===== src/rtl/triangle_serializer.sv =====
// triangle_serializer: turns one captured triangle into an 11-word packet for
// the AHB write-side FIFO and stalls cleanly under FIFO back-pressure.
// Packet: W0 = {SYNC_WORD, seq}, W1..W9 = v0.x..v2.z, W10 = {8'h00, r, g, b}.
// Ports:
//   clk, n_rst            - clock, synchronous active-low reset
//   triangle_valid        - producer offers a triangle
//   triangle_vertices_in  - 9 x 32-bit coordinates, v0.x in [31:0]
//   triangle_color_in     - {r, g, b}
//   triangle_accept       - triangle captured at this edge (combinational)
//   ahb_buffer_full       - FIFO cannot take a word this cycle
//   ahb_user_write_buffer - write strobe, one word per asserted cycle
//   ahb_wdata             - word being written (mux of registered data)
//   busy                  - packet in progress
//   packets_sent          - completed packet count, wraps
module triangle_serializer #(
  parameter logic [15:0] SYNC_WORD = 16'hA5A5,
  parameter int unsigned SEQ_W     = 16
) (
  input  logic             clk,
  input  logic             n_rst,
  input  logic             triangle_valid,
  input  logic [287:0]     triangle_vertices_in,
  input  logic [23:0]      triangle_color_in,
  output logic             triangle_accept,
  input  logic             ahb_buffer_full,
  output logic             ahb_user_write_buffer,
  output logic [31:0]      ahb_wdata,
  output logic             busy,
  output logic [SEQ_W-1:0] packets_sent
);

  localparam int unsigned IDX_W    = 4;
  localparam int unsigned VERT_W   = 288;
  localparam int unsigned COLOR_W  = 24;
  localparam logic [IDX_W-1:0] LAST_IDX = IDX_W'(10);

  typedef enum logic {
    IDLE,
    SEND
  } state_e;

  state_e             state_q, state_d;
  logic [IDX_W-1:0]   idx_q, idx_d;
  logic [SEQ_W-1:0]   seq_q, seq_d;
  logic [SEQ_W-1:0]   seq_cap_q;
  logic [VERT_W-1:0]  vert_q;
  logic [COLOR_W-1:0] color_q;
  logic               capture;

  // Control state; packets_sent and the header sequence always move together,
  // so a single counter serves both.
  always_ff @(posedge clk) begin
    if (!n_rst) begin
      state_q <= IDLE;
      idx_q   <= '0;
      seq_q   <= '0;
    end else begin
      state_q <= state_d;
      idx_q   <= idx_d;
      seq_q   <= seq_d;
    end
  end

  // Capture registers need no reset: they are only read after a capture.
  // seq_d is latched so a back-to-back capture gets the post-increment value.
  always_ff @(posedge clk) begin
    if (capture) begin
      vert_q    <= triangle_vertices_in;
      color_q   <= triangle_color_in;
      seq_cap_q <= seq_d;
    end
  end

  // Next-state, accept and strobe logic.
  always_comb begin
    state_d               = state_q;
    idx_d                 = idx_q;
    seq_d                 = seq_q;
    capture               = 1'b0;
    triangle_accept       = 1'b0;
    ahb_user_write_buffer = 1'b0;
    busy                  = 1'b0;
    case (state_q)
      IDLE: begin
        triangle_accept = triangle_valid;
        if (triangle_valid) begin
          capture = 1'b1;
          state_d = SEND;
          idx_d   = '0;
        end
      end
      SEND: begin
        busy                  = 1'b1;
        ahb_user_write_buffer = !ahb_buffer_full;
        if (!ahb_buffer_full) begin
          if (idx_q == LAST_IDX) begin
            seq_d = seq_q + SEQ_W'(1);
            idx_d = '0;
            // Chain the next triangle on the final-word cycle: no bubble.
            if (triangle_valid) begin
              triangle_accept = 1'b1;
              capture         = 1'b1;
            end else begin
              state_d = IDLE;
            end
          end else begin
            idx_d = idx_q + IDX_W'(1);
          end
        end
      end
      default: state_d = IDLE;
    endcase
  end

  // Word mux; driven only from registers so it is stable through stalls.
  always_comb begin
    ahb_wdata = '0;
    if (state_q == SEND) begin
      case (idx_q)
        4'd0:    ahb_wdata = {SYNC_WORD, 16'(seq_cap_q)};
        4'd1:    ahb_wdata = vert_q[0   +: 32];
        4'd2:    ahb_wdata = vert_q[32  +: 32];
        4'd3:    ahb_wdata = vert_q[64  +: 32];
        4'd4:    ahb_wdata = vert_q[96  +: 32];
        4'd5:    ahb_wdata = vert_q[128 +: 32];
        4'd6:    ahb_wdata = vert_q[160 +: 32];
        4'd7:    ahb_wdata = vert_q[192 +: 32];
        4'd8:    ahb_wdata = vert_q[224 +: 32];
        4'd9:    ahb_wdata = vert_q[256 +: 32];
        4'd10:   ahb_wdata = {8'h00, color_q};
        default: ahb_wdata = '0;
      endcase
    end
  end

  assign packets_sent = seq_q;

endmodule


===== config.mk =====
export PLATFORM = ihp-sg13g2
export DESIGN_NAME = triangle_serializer
export DESIGN_NICKNAME = d
export VERILOG_FILES = /design/src/rtl/triangle_serializer.sv
export SDC_FILE = /design/constraint.sdc
export NUM_CORES = 1
export LEC_CHECK = 0
export BUFFER_PORTS_ARGS = -buffer_cell sg13g2_buf_2
export CORE_ASPECT_RATIO = 0.8
export CORE_MARGIN = 22
export CORE_UTILIZATION = 60
export CTS_BUF_LIST = sg13g2_buf_8
export DETAILED_ROUTE_END_ITERATION = 10
export PLACE_DENSITY = 0.95
export SETUP_SLACK_MARGIN = 0.15
export SYNTH_ARGS = -nofsm -noshare
export SYNTH_HDL_FRONTEND = slang
export SYNTH_SLANG_ARGS = --single-unit

===== constraint.sdc =====
create_clock -name clk -period 2.02 [get_ports clk]
set_input_delay 0.101 -clock clk [delete_from_list [all_inputs] [get_ports clk]]
set_output_delay 0.101 -clock clk [all_outputs]
set_load 0.01 [all_outputs]

==> qor_table.md, run 1 <==
| Quantity | Value | Unit |
| --- | --- | --- |
| DR vias | 14800 | - |
| Synthesized instance count | 1121 | - |
| Well Taps | 0 | - |
| Synth area leaders | sg13g2_dfrbpq_1, sg13g2_mux2_1, sg13g2_a22oi_1, sg13g2_buf_8, sg13g2_and2_1 | - |
| Worst VDD drop | 11.8 | mV |
| Top cell type's share of synthesized area | 60.4 | % |
| Die height | 238 | um |
| Routed wire per std cell | 42.0 | um |
| Maximum level of the CTS H-tree | 3 | - |
| Avg Inst Size Synth | 25.3 | um^2 |
| Via count of the first global-routing pass | 14000 | - |
| Clk pin slew, worst setup/hold paths | 0.03 | ns |
| Max-fanout violation count | 0 | - |
| Max cap viols | 0 | - |
| Number of antenna diodes | 0 | - |
| I/O pin total | 367 | - |
| Setup slack on the worst flop-to-flop path | 0.22 | ns |
| Unique masters post-synth | 33 | - |
| Number of core rows | 51 | - |
| Slew at the pin with the worst max-slew slack | 0.477 | ns |
| Worst-path fanout max | 7 | - |
| Routed wire length | 93300 | um |
| CTS tree | built | - |
| Clock sink count | 349 | - |
| Area of the multi-input gates | 0.00977 | mm^2 |
| Detailed Routing Iterations Pass 1 | 5 | - |
| Buffer type at the clock tree root | sg13g2_buf_8 | - |
| Global-route wire length before repair | 125000 | um |
| Worst Path Arrival | 1.70 | ns |
| Buffers from clock root to sink, at most | 3 | - |
| Capture point of the worst path | ahb_wdata[28] | - |
| Starting Density | 60.6 | % |
| Layout area overhead | 41.4 | % |
| Post-synthesis sequential area ratio | 60.4 | % |
| Cell Pwr Density | 412 | mW/mm^2 |
| Kind of end point of the critical path | output port | - |
| Antenna-violating nets left | 0 | - |
| Overflow after GRT | 0 | - |
| Critical Path Start Type | flop | - |
| Primary FF master, synth | sg13g2_dfrbpq_1 | - |
| Overall die area | 0.0684 | mm^2 |
| Total core area | 0.0467 | mm^2 |
| Post-synthesis instance area | 0.0283 | mm^2 |
| Critical Setup Path Class | reg -> out | - |
| Final critical-path share of the clock period | 89.3 | % |
| Final Wtd Congestion | 0.619 | - |
| Global-route total usage across every layer | 16.5 | % |
| Fraction of final layout cells with drive strength greater than 1 | 23.5 | % |
| Data required time of the worst path | 1.92 | ns |
| Final Skew | 0.0209 | ns |
| Max Clk Rate | 554 | MHz |
| Maximum number of pins on one net before global-route repair | 9 | - |
| Class of the most critical hold timing path | in -> reg | - |
| Count of state elements after synthesis | 349 | - |
| R2r startpoint | idx_q[3]$_SDFFE_PN0P_ | - |
| Latest clock arrival within the worst-skew pair | 0.30 | ns |
| Mean number of vias per cell | 6.65 | - |
| Sum of net half-perimeters after detailed placement | 55700 | um |
| Clock period minus worst slack | 1.80 | ns |
| Die extent in x | 287 | um |
| Unrepaired setup endpoints after global routing | true | - |
| Lkg Pwr | 853 | nW |
| Total CTS buffers | 53 | - |
| I/O Buffers | 366 | - |
| Antenna violations before repair | 0 | - |
| Number of setup violations in the final report | 0 | - |
| Final number of max-transition violations | 0 | - |
| R2R cell count | 8 | - |
| Register Area | 0.0171 | mm^2 |
| Number of warnings reported in the yosys synthesis log | 1 | - |
| Final total power | 16.5 | mW |
| Critical Path Source | idx_q[0]$_SDFFE_PN0P_ | - |
| Reg2Reg Capture Point | vert_q[107]$_DFFE_PP_ | - |
| Layout filler cell count | 1202 | - |
| Slew Limit Headroom | 81.0 | % |
| Number of hold violations in the final report | 0 | - |
| Result of the run | completed | - |
| Aggregate negative setup slack | 0 | ns |
| Cell taking the most area after synthesis | sg13g2_dfrbpq_1 | - |
| Remaining design rule violation count | 0 | - |
| Final-stage net count | 2536 | - |
| Iter 0 DRT Violations | 1665 | - |
kinds of logic (layout without fill, tap and decap cells):
group           Yosys count  in the layout  synth area share (%)
flops                   349            349                  60.4
mux                     328            328                  21.0
compound gates          194            194                  7.44
simple gates            137            137                  5.05
buf+inv                  95            849                  5.18
xor+xnor                 17             17                 0.872
other cells               1            349                0.0256
critical path, stage by stage (launching register included):
cell and delay (ns):
sg13g2_dfrbpq_1 0.22, sg13g2_buf_2 0.12, sg13g2_nor2b_2 0.14, sg13g2_and2_2 0.16, sg13g2_buf_8 0.10, sg13g2_buf_2 0.14
sg13g2_buf_2 0.14, sg13g2_a22oi_1 0.14, sg13g2_a21oi_2 0.11, sg13g2_buf_2 0.12
worst min path at each step:
| stage | startpoint | endpoint | slack [ns] | depth (start not counted) |
|---|---|---|---|---|
| 3_5_place_dp | n_rst | packets_sent[6]$_SDFF_PN0_ | 0.28 | 2 |
| 5_1_grt | triangle_vertices_in[103] | vert_q[103]$_DFFE_PP_ | -0.01 | 2 |
| 6_report | triangle_vertices_in[166] | vert_q[166]$_DFFE_PP_ | 0.02 | 2 |
| 2_1_floorplan | triangle_valid | state_q$_SDFF_PN0_ | 0.22 | 2 |
| 3_3_place_gp | n_rst | packets_sent[6]$_SDFF_PN0_ | 0.28 | 2 |
| 4_1_cts | triangle_vertices_in[225] | vert_q[225]$_DFFE_PP_ | 0.00003 | 2 |
through the flow:
| stage | worst slack [ns] | hold slack, ns | instance area [um^2] | util [%] | instances |
|---|---|---|---|---|---|
| 6_report | 0.215 | 0.0214 | 40000 | 85.7 | 2223 |
| 4_1_cts | 0.109 | 0.0000272 | 39200 | 83.9 | 2175 |
| 3_5_place_dp | 0.306 | 0.277 | 33800 | 72.4 | 1871 |
| 5_1_grt | 0.0975 | -0.0109 | 40000 | 85.7 | 2223 |
| 3_3_place_gp | 0.359 | 0.277 | 33800 | 72.4 | 1870 |
| 2_1_floorplan | 0.755 | 0.216 | 30800 | - | 1469 |
layout by cell type (no fill, tap or decap), drive strengths merged, types with 7 or more instances in the layout:
cell         instances
and4                29
a22oi              129
nor2                 9
dlygate4sd3        269
and2                49
tiehi              349
nand2               14
xnor2               14
a21oi               41
mux2               328
dfrbpq             349
nor2b                7
buf                575
a221oi              20
nand3                7
area by class of cell:
class | count | share of cell area (%)
clock buffers | 58 | 3.42
inverters | 5 | 0.0680
multi-input cells | 676 | 24.4
flip-flops and latches | 349 | 42.7
tie cells | 349 | 6.33
repair buffers | 786 | 23.1
routing by layer:
| layer | up-vias | track usage (%) | routed length (um) |
|---|---|---|---|
| Metal1 | 6305 | - | - |
| Metal2 | 7289 | 43.6 | 48600 |
| Metal3 | 1166 | 22.5 | 35100 |
| Metal4 | 20 | 2.22 | 9540 |
| Metal5 | - | 0.00506 | 90 |
cell usage after synthesis (5+ instances only):
| master | count |
|---|---|
| sg13g2_a22oi_1 | 129 |
| sg13g2_nor2_1 | 8 |
| sg13g2_xnor2_1 | 14 |
| sg13g2_inv_1 | 5 |
| sg13g2_nand3_1 | 7 |
| sg13g2_a21oi_1 | 41 |
| sg13g2_dfrbpq_1 | 349 |
| sg13g2_nor2b_1 | 6 |
| sg13g2_buf_8 | 35 |
| sg13g2_buf_1 | 26 |
| sg13g2_buf_2 | 22 |
| sg13g2_nand4_1 | 5 |
| sg13g2_and2_1 | 49 |
| sg13g2_and4_1 | 29 |
| sg13g2_a221oi_1 | 20 |
| sg13g2_mux2_1 | 328 |
| sg13g2_nand2_1 | 14 |
timing repair:
action	in CTS	in global routing
endpoints found under the setup margin	30	41
pin swaps	3	7
setup buffers	6	19
hold endpoints to repair	241	29
resized for setup	17	38
hold buffers	240	29
flip-flops by register name, summed over array words and instances, names as in the netlist:
signal        count
vert_q          288
color_q          24
packets_sent     16
seq_cap_q        16
idx_q             4
state_q           1
where the power goes:
group          switching [mW]  total (mW)  internal (mW)
clock network            1.88        4.00           2.12
logic                   0.676        1.74           1.06
registers               0.424        10.8           10.3
(Power assumes the default switching activity.)
==> inputs of run 2 (changes only) <==
- GPL_TIMING_DRIVEN: default -> 0
- HOLD_SLACK_MARGIN: default -> 0.03
==> qor_table.md, run 2 (synthesis results as in run 1) <==
| Quantity | Value | Unit | Change |
| --- | --- | --- | --- |
| Result of the run | completed | - |  |
| Max cap viols | 0 | - | unchanged |
| Maximum cell stage delay along the critical path | 0.25 | ns | +0.03 ns |
| Worst hold margin | 0.132 | ns | +0.111 ns |
| Clock sink count | 349 | - | unchanged |
| DR vias | 16500 | - | +12% |
| Critical Path Start Type | flop | - |  |
| I/O pin total | 367 | - | unchanged |
| Final total power | 17.0 | mW | +3.3% |
| Top reg by flops | vert_q | - |  |
| Registers with the most flip-flops | vert_q x288, color_q x24 | - |  |
| Master of the slowest instance on the critical path | sg13g2_a221oi_1 | - |  |
| Cells along the critical path | buf_16 -> buf_16 -> nor2b_2 -> and2_1 -> buf_8 -> buf_8 -> buf_16 -> buf_16 -> buf_8 -> a221oi_1 -> a21oi_2 -> buf_2 | - |  |
| Final-stage net count | 2612 | - | +3.0% |
| Antenna-violating nets left | 0 | - | unchanged |
| Number of setup violations in the final report | 0 | - | unchanged |
| Non-filler cells in the finished layout | 2299 | - | +3.4% |
| Fraction of final layout cells with drive strength greater than 1 | 26.3 | % | +2.7 points |
| Post-layout util | 92.0 | % | +6.3 points |
| Slew Limit Headroom | 81.4 | % | +0.43 points |
| Global-route wire length before repair | 155000 | um | +24% |
| Total CTS buffers | 53 | - | unchanged |
| Buffers from clock root to sink, at most | 3 | - | unchanged |
| Worst-path fanout max | 8 | - | +1 |
| Well Taps | 0 | - | unchanged |
| Die extent in x | 287 | um | unchanged |
| Maximum level of the CTS H-tree | 3 | - | unchanged |
| Layout area overhead | 51.8 | % |  |
| Mean number of vias per cell | 7.18 | - | +8.1% |
| Slew at the pin with the worst max-slew slack | 0.466 | ns | -0.0107 ns |
| CTS tree | built | - |  |
| Worst VDD drop | 4.68 | mV | -60% |
| Remaining design rule violation count | 0 | - | unchanged |
| Data required time of the worst path | 1.92 | ns | about the same |
| Maximum number of pins on one net before global-route repair | 9 | - | unchanged |
| Antenna violations before repair | 0 | - | unchanged |
| Overall die area | 0.0684 | mm^2 | unchanged |
| Placed cell count | 1908 | - | +2.0% |
| Final Wtd Congestion | 0.611 | - | -1.3% |
| Total core area | 0.0467 | mm^2 | unchanged |
| CP bufs+invs | 8 | - | +3 |
| Commonest non-fill, non-tap cell in the layout | sg13g2_buf_2 | - |  |
| Routed wire per std cell | 51.9 | um | +24% |
| Final number of max-transition violations | 0 | - | unchanged |
| Kind of cell adding the most delay to the critical path | buffers and inverters | - |  |
| Via count of the first global-routing pass | 15500 | - | +10% |
| Detailed Routing Iterations Pass 1 | 7 | - | +2 |
| Number of hold violations in the final report | 0 | - | unchanged |
| Max-fanout violation count | 0 | - | unchanged |
| Class of the most critical hold timing path | in -> reg | - |  |
| Global-route total usage across every layer | 21.5 | % | +5.0 points |
| Number of core rows | 51 | - | unchanged |
| Sum of net half-perimeters after detailed placement | 69700 | um | +25% |
| Iter 0 DRT Violations | 2218 | - | +33% |
| Number of antenna diodes | 0 | - | unchanged |
| Clk pin slew, worst setup/hold paths | 0.03 | ns | about the same |
| Max Clk Rate | 523 | MHz | -5.6% |
| Clock period minus worst slack | 1.91 | ns | +0.107 ns |
| Routed wire length | 119000 | um | +28% |
| Number of flip-flops in the largest register | 288 | - | unchanged |
| Cell repeated most along the worst path | sg13g2_buf_16 | - |  |
| Starting Density | 60.6 | % | unchanged |
| Kind of end point of the critical path | output port | - |  |
| Critical Setup Path Class | reg -> out | - |  |
| Final critical-path share of the clock period | 94.6 | % | +5.3 points |
| Worst Path Arrival | 1.81 | ns | +0.11 ns |
| Die height | 238 | um | unchanged |
| Commonest cells after routing, fill and taps aside | sg13g2_buf_2, sg13g2_tiehi, sg13g2_dfrbpq_1, sg13g2_mux2_1, sg13g2_dlygate4sd3_1 | - |  |
| Lkg Pwr | 774 | nW | -9.2% |
| Unrepaired setup endpoints after global routing | true | - |  |
| Final Skew | 0.0121 | ns | -0.00877 ns |
| Overflow after GRT | 0 | - | unchanged |
| Latest clock arrival within the worst-skew pair | 0.30 | ns | about the same |
| I/O Buffers | 365 | - | -0.27% |
| Cell Pwr Density | 396 | mW/mm^2 | -3.7% |
| Buffer type at the clock tree root | sg13g2_buf_8 | - |  |
run 2: cell count changes in the layout (fill, tap and decap cells not counted), moves of 20 or more:
cell	delta
sg13g2_buf_1	-45
sg13g2_buf_16	+20
sg13g2_buf_2	-33
sg13g2_buf_4	+25
sg13g2_buf_8	+64
sg13g2_dlygate4sd3_1	+45
run 2: path summary, 6_finish.rpt:
check	cells after the start	to	start	slack (ns)
hold reg to reg	1	vert_q[22]$_DFFE_PP_	vert_q[22]$_DFFE_PP_	0.32
setup / recovery	12	ahb_wdata[12]	idx_q[0]$_SDFFE_PN0P_	0.11
hold / removal	4	idx_q[0]$_SDFFE_PN0P_	ahb_buffer_full	0.13
setup reg to reg	14	vert_q[172]$_DFFE_PP_	idx_q[0]$_SDFFE_PN0P_	0.16
run 2: layout make-up:
| type | count | area, um^2 |
|---|---|---|
| Sequential cell | 349 | 17100 |
| Timing Repair Buffer | 772 | 10200 |
| Multi-Input combinational cell | 676 | 9830 |
| Fill cell | 944 | 3760 |
| Tie cell | 349 | 2530 |
| Buffer | 90 | 1880 |
| Clock buffer | 58 | 1370 |
| Inverter | 5 | 27.2 |
run 2: repair_timing:
item                                   CTS  global route
setup buffers                            3            16
setup endpoints to repair              345           235
cloned                                   0             0
hold buffers                           314             0
pin swaps                                4            22
endpoints found under the hold margin  314             0
resized for setup                      209            66
run 2: worst min-delay path: stages:
cell and delay (ns):
sg13g2_buf_2 0.09, sg13g2_nor4_1 0.09, sg13g2_a21oi_1 0.07, sg13g2_nor2_1 0.05
run 2: stage by stage:
step           setup WS [ns]  instance area [um^2]  TNS [ns]
2_1_floorplan          0.755                 30800         0
3_3_place_gp           0.148                 34100         0
6_report               0.108                 43000         0
5_1_grt               0.0231                 43000         0
3_5_place_dp          -0.693                 34700   -152.90
4_1_cts                0.128                 42200         0
run 2: per-layer routing:
metal	share of wire, %	global-route usage (%)	vias up	wire (um)
Metal5	0.65	0.202	-	780
Metal2	45	51.6	8093	53600
Metal4	16	7.89	77	19400
Metal3	38	29.5	1873	45500
Metal1	-	-	6473	-
run 2: power breakdown:
group / internal, mW / switching (mW) / total, mW
Clock: 2.12 / 2.01 / 4.13
Combinational: 1.25 / 0.859 / 2.11
Sequential: 10.3 / 0.470 / 10.8
Total: 13.7 / 3.34 / 17.0
==> inputs of run 3 (changes only) <==
- CORE_UTILIZATION: 60 -> 35
- PLACE_DENSITY: 0.95 -> 0.67
- clock period: 2.02 -> 2.08 ns (I/O delays scaled with it)
==> qor_table.md, run 3 (synthesis results as in run 1) <==
| Quantity | Value | Unit | Change |
| --- | --- | --- | --- |
| Remaining design rule violation count | 0 | - | unchanged |
| Worst VDD drop | 5.98 | mV | +28% |
| Die extent in x | 362 | um | +26% |
| Data required time of the worst path | 1.98 | ns | +0.06 ns |
| Final Wtd Congestion | 0.597 | - | -2.4% |
| CP bufs+invs | 6 | - | -2 |
| Top reg by flops | vert_q | - |  |
| Maximum cell stage delay along the critical path | 0.20 | ns | -0.05 ns |
| Setup slack after placement | -0.614 | ns | +0.0790 ns |
| Aggregate negative setup slack | 0 | ns | unchanged |
| I/O pin total | 367 | - | unchanged |
| Max cap viols | 0 | - | unchanged |
| Setup slack on the worst flop-to-flop path | 0.24 | ns | +0.08 ns |
| Via count of the first global-routing pass | 14200 | - | -8.5% |
| Post-route setup slack | 0.222 | ns | +0.113 ns |
| Clock period minus worst slack | 1.86 | ns |  |
| Well Taps | 0 | - | unchanged |
| Slew at the pin with the worst max-slew slack | 0.417 | ns | -0.0492 ns |
| Cells along the critical path | buf_16 -> buf_16 -> nor2b_2 -> and2_1 -> buf_4 -> buf_4 -> buf_16 -> a22oi_1 -> and4_1 -> a21oi_2 -> buf_2 | - |  |
| Kind of cell adding the most delay to the critical path | buffers and inverters | - |  |
| Routed wire per std cell | 45.7 | um | -12% |
| Number of flip-flops in the largest register | 288 | - | unchanged |
| Final number of max-transition violations | 0 | - | unchanged |
| Mean number of vias per cell | 5.82 | - | -19% |
| Kind of end point of the critical path | output port | - |  |
| Class of the most critical hold timing path | reg -> reg | - |  |
| Buffers from clock root to sink, at most | 3 | - | unchanged |
| Lkg Pwr | 2790 | nW | +260% |
| Antenna violations before repair | 0 | - | unchanged |
| Routed wire length | 105000 | um | -12% |
| Total core area | 0.0805 | mm^2 | +72% |
| R2R cell count | 13 | - | -1 |
| Maximum level of the CTS H-tree | 3 | - | unchanged |
| Hold Crit Endpoint | vert_q[72]$_DFFE_PP_ | - |  |
| Registers with the most flip-flops | vert_q x288, color_q x24 | - |  |
| Maximum number of pins on one net before global-route repair | 9 | - | unchanged |
| Total CTS buffers | 53 | - | unchanged |
| Final total power | 16.1 | mW | -5.6% |
| Antenna-violating nets left | 0 | - | unchanged |
| R2r startpoint | idx_q[0]$_SDFFE_PN0P_ | - |  |
| Global-route wire length before repair | 141000 | um | -9.3% |
| Slew Limit Headroom | 83.4 | % | +2.0 points |
| Unrepaired setup endpoints after global routing | true | - |  |
| Fraction of final layout cells with drive strength greater than 1 | 26.1 | % | -0.19 points |
| Max-fanout violation count | 0 | - | unchanged |
| Clock sink count | 349 | - | unchanged |
| I/O Buffers | 365 | - | unchanged |
| DR vias | 13300 | - | -19% |
| Worst Hold Path Cells | 1 | - | -3 |
| Critical Path Start Type | flop | - |  |
| Global-route total usage across every layer | 12.4 | % | -9.1 points |
| Overall die area | 0.108 | mm^2 | +58% |
| Iter 0 DRT Violations | 963 | - | -57% |
| Latest clock arrival within the worst-skew pair | 0.33 | ns | +0.03 ns |
| Starting Density | 35.2 | % | -25 points |
| Max Clk Rate | 538 | MHz |  |
| Number of antenna diodes | 0 | - | unchanged |
| Number of hold violations in the final report | 0 | - | unchanged |
| Final-stage net count | 2605 | - | -0.27% |
| Layout area overhead | 50.7 | % |  |
| Reg2Reg Capture Point | vert_q[109]$_DFFE_PP_ | - |  |
| Detailed Routing Iterations Pass 1 | 4 | - | -3 |
| Clk pin slew, worst setup/hold paths | 0.03 | ns | about the same |
| Buffer type at the clock tree root | sg13g2_buf_8 | - |  |
| Cell repeated most along the worst path | sg13g2_buf_16 | - |  |
| Final Skew | 0.0226 | ns | +0.0105 ns |
| Overflow after GRT | 0 | - | unchanged |
| Master of the slowest instance on the critical path | sg13g2_dfrbpq_2 | - |  |
| Critical Path Source | idx_q[0]$_SDFFE_PN0P_ | - |  |
| Final critical-path share of the clock period | 89.3 | % |  |
| Hold path startpoint | vert_q[72]$_DFFE_PP_ | - |  |
| Die height | 298 | um | +25% |
| Number of core rows | 67 | - | +31% |
| Result of the run | completed | - |  |
| Cell Pwr Density | 377 | mW/mm^2 | -5.0% |
| Number of setup violations in the final report | 0 | - | unchanged |
| CTS tree | built | - |  |
| Worst-path fanout max | 8 | - | unchanged |
| Worst Path Arrival | 1.75 | ns | -0.06 ns |
| Commonest cells after routing, fill and taps aside | sg13g2_buf_2, sg13g2_tiehi, sg13g2_dfrbpq_1, sg13g2_mux2_1, sg13g2_dlygate4sd3_1 | - |  |
| Sum of net half-perimeters after detailed placement | 78600 | um | +13% |
| Critical Setup Path Class | reg -> out | - |  |
| Commonest non-fill, non-tap cell in the layout | sg13g2_buf_2 | - |  |
[run 3: stage by stage]
| stage | cell area (um^2) | utilization (%) | hold WS, ns | cells |
|---|---|---|---|---|
| 2_1_floorplan | 30800 | - | 0.219 | 1469 |
| 3_3_place_gp | 34100 | 42.4 | 0.293 | 1834 |
| 3_5_place_dp | 34700 | 43.1 | 0.294 | 1908 |
| 4_1_cts | 42200 | 52.4 | 0.298 | 2286 |
| 5_1_grt | 42700 | 53.0 | 0.302 | 2293 |
| 6_report | 42700 | 53.0 | 0.317 | 2293 |
[run 3: worst max-delay path by stage]
stage,to,cells after the start,slack (ns)
after global routing,ahb_wdata[6],11,0.11
after CTS,ahb_wdata[12],11,0.15
after floorplan,vert_q[257]$_DFFE_PP_,10,0.82
after global placement,ahb_wdata[7],9,0.02
after detailed placement,ahb_wdata[12],12,-0.61
final,ahb_wdata[5],11,0.22
[run 3: layout make-up]
| class | count | area [um^2] |
|---|---|---|
| Sequential cell | 349 | 17100 |
| Tie cell | 349 | 2530 |
| Fill cell | 4098 | 37800 |
| Multi-Input combinational cell | 676 | 9820 |
| Clock inverter | 2 | 12.7 |
| Inverter | 5 | 27.2 |
| Buffer | 90 | 1840 |
| Clock buffer | 57 | 1340 |
| Timing Repair Buffer | 765 | 9990 |
[run 3: routing by layer]
metal	global-route usage [%]	up-vias	wire length, um
Metal5	0	-	76
Metal4	0.687	6	3730
Metal3	20.6	426	48000
Metal2	29.3	6446	53000
Metal1	-	6460	-
[run 3: power breakdown]
part | total [mW] | switching [mW] | internal, mW
combinational | 1.88 | 0.690 | 1.19
sequential | 10.4 | 0.328 | 10.0
clock | 3.84 | 1.81 | 2.02
total | 16.1 | 2.83 | 13.2
[run 3: what timing repair did]
item                                    in CTS  in global routing
hold endpoints to repair                   315                  0
pin swaps                                   10                 23
endpoints found under the setup margin     317                244
gates resized for setup                    203                 46
setup buffers                                4                  7
hold buffers                               315                  0
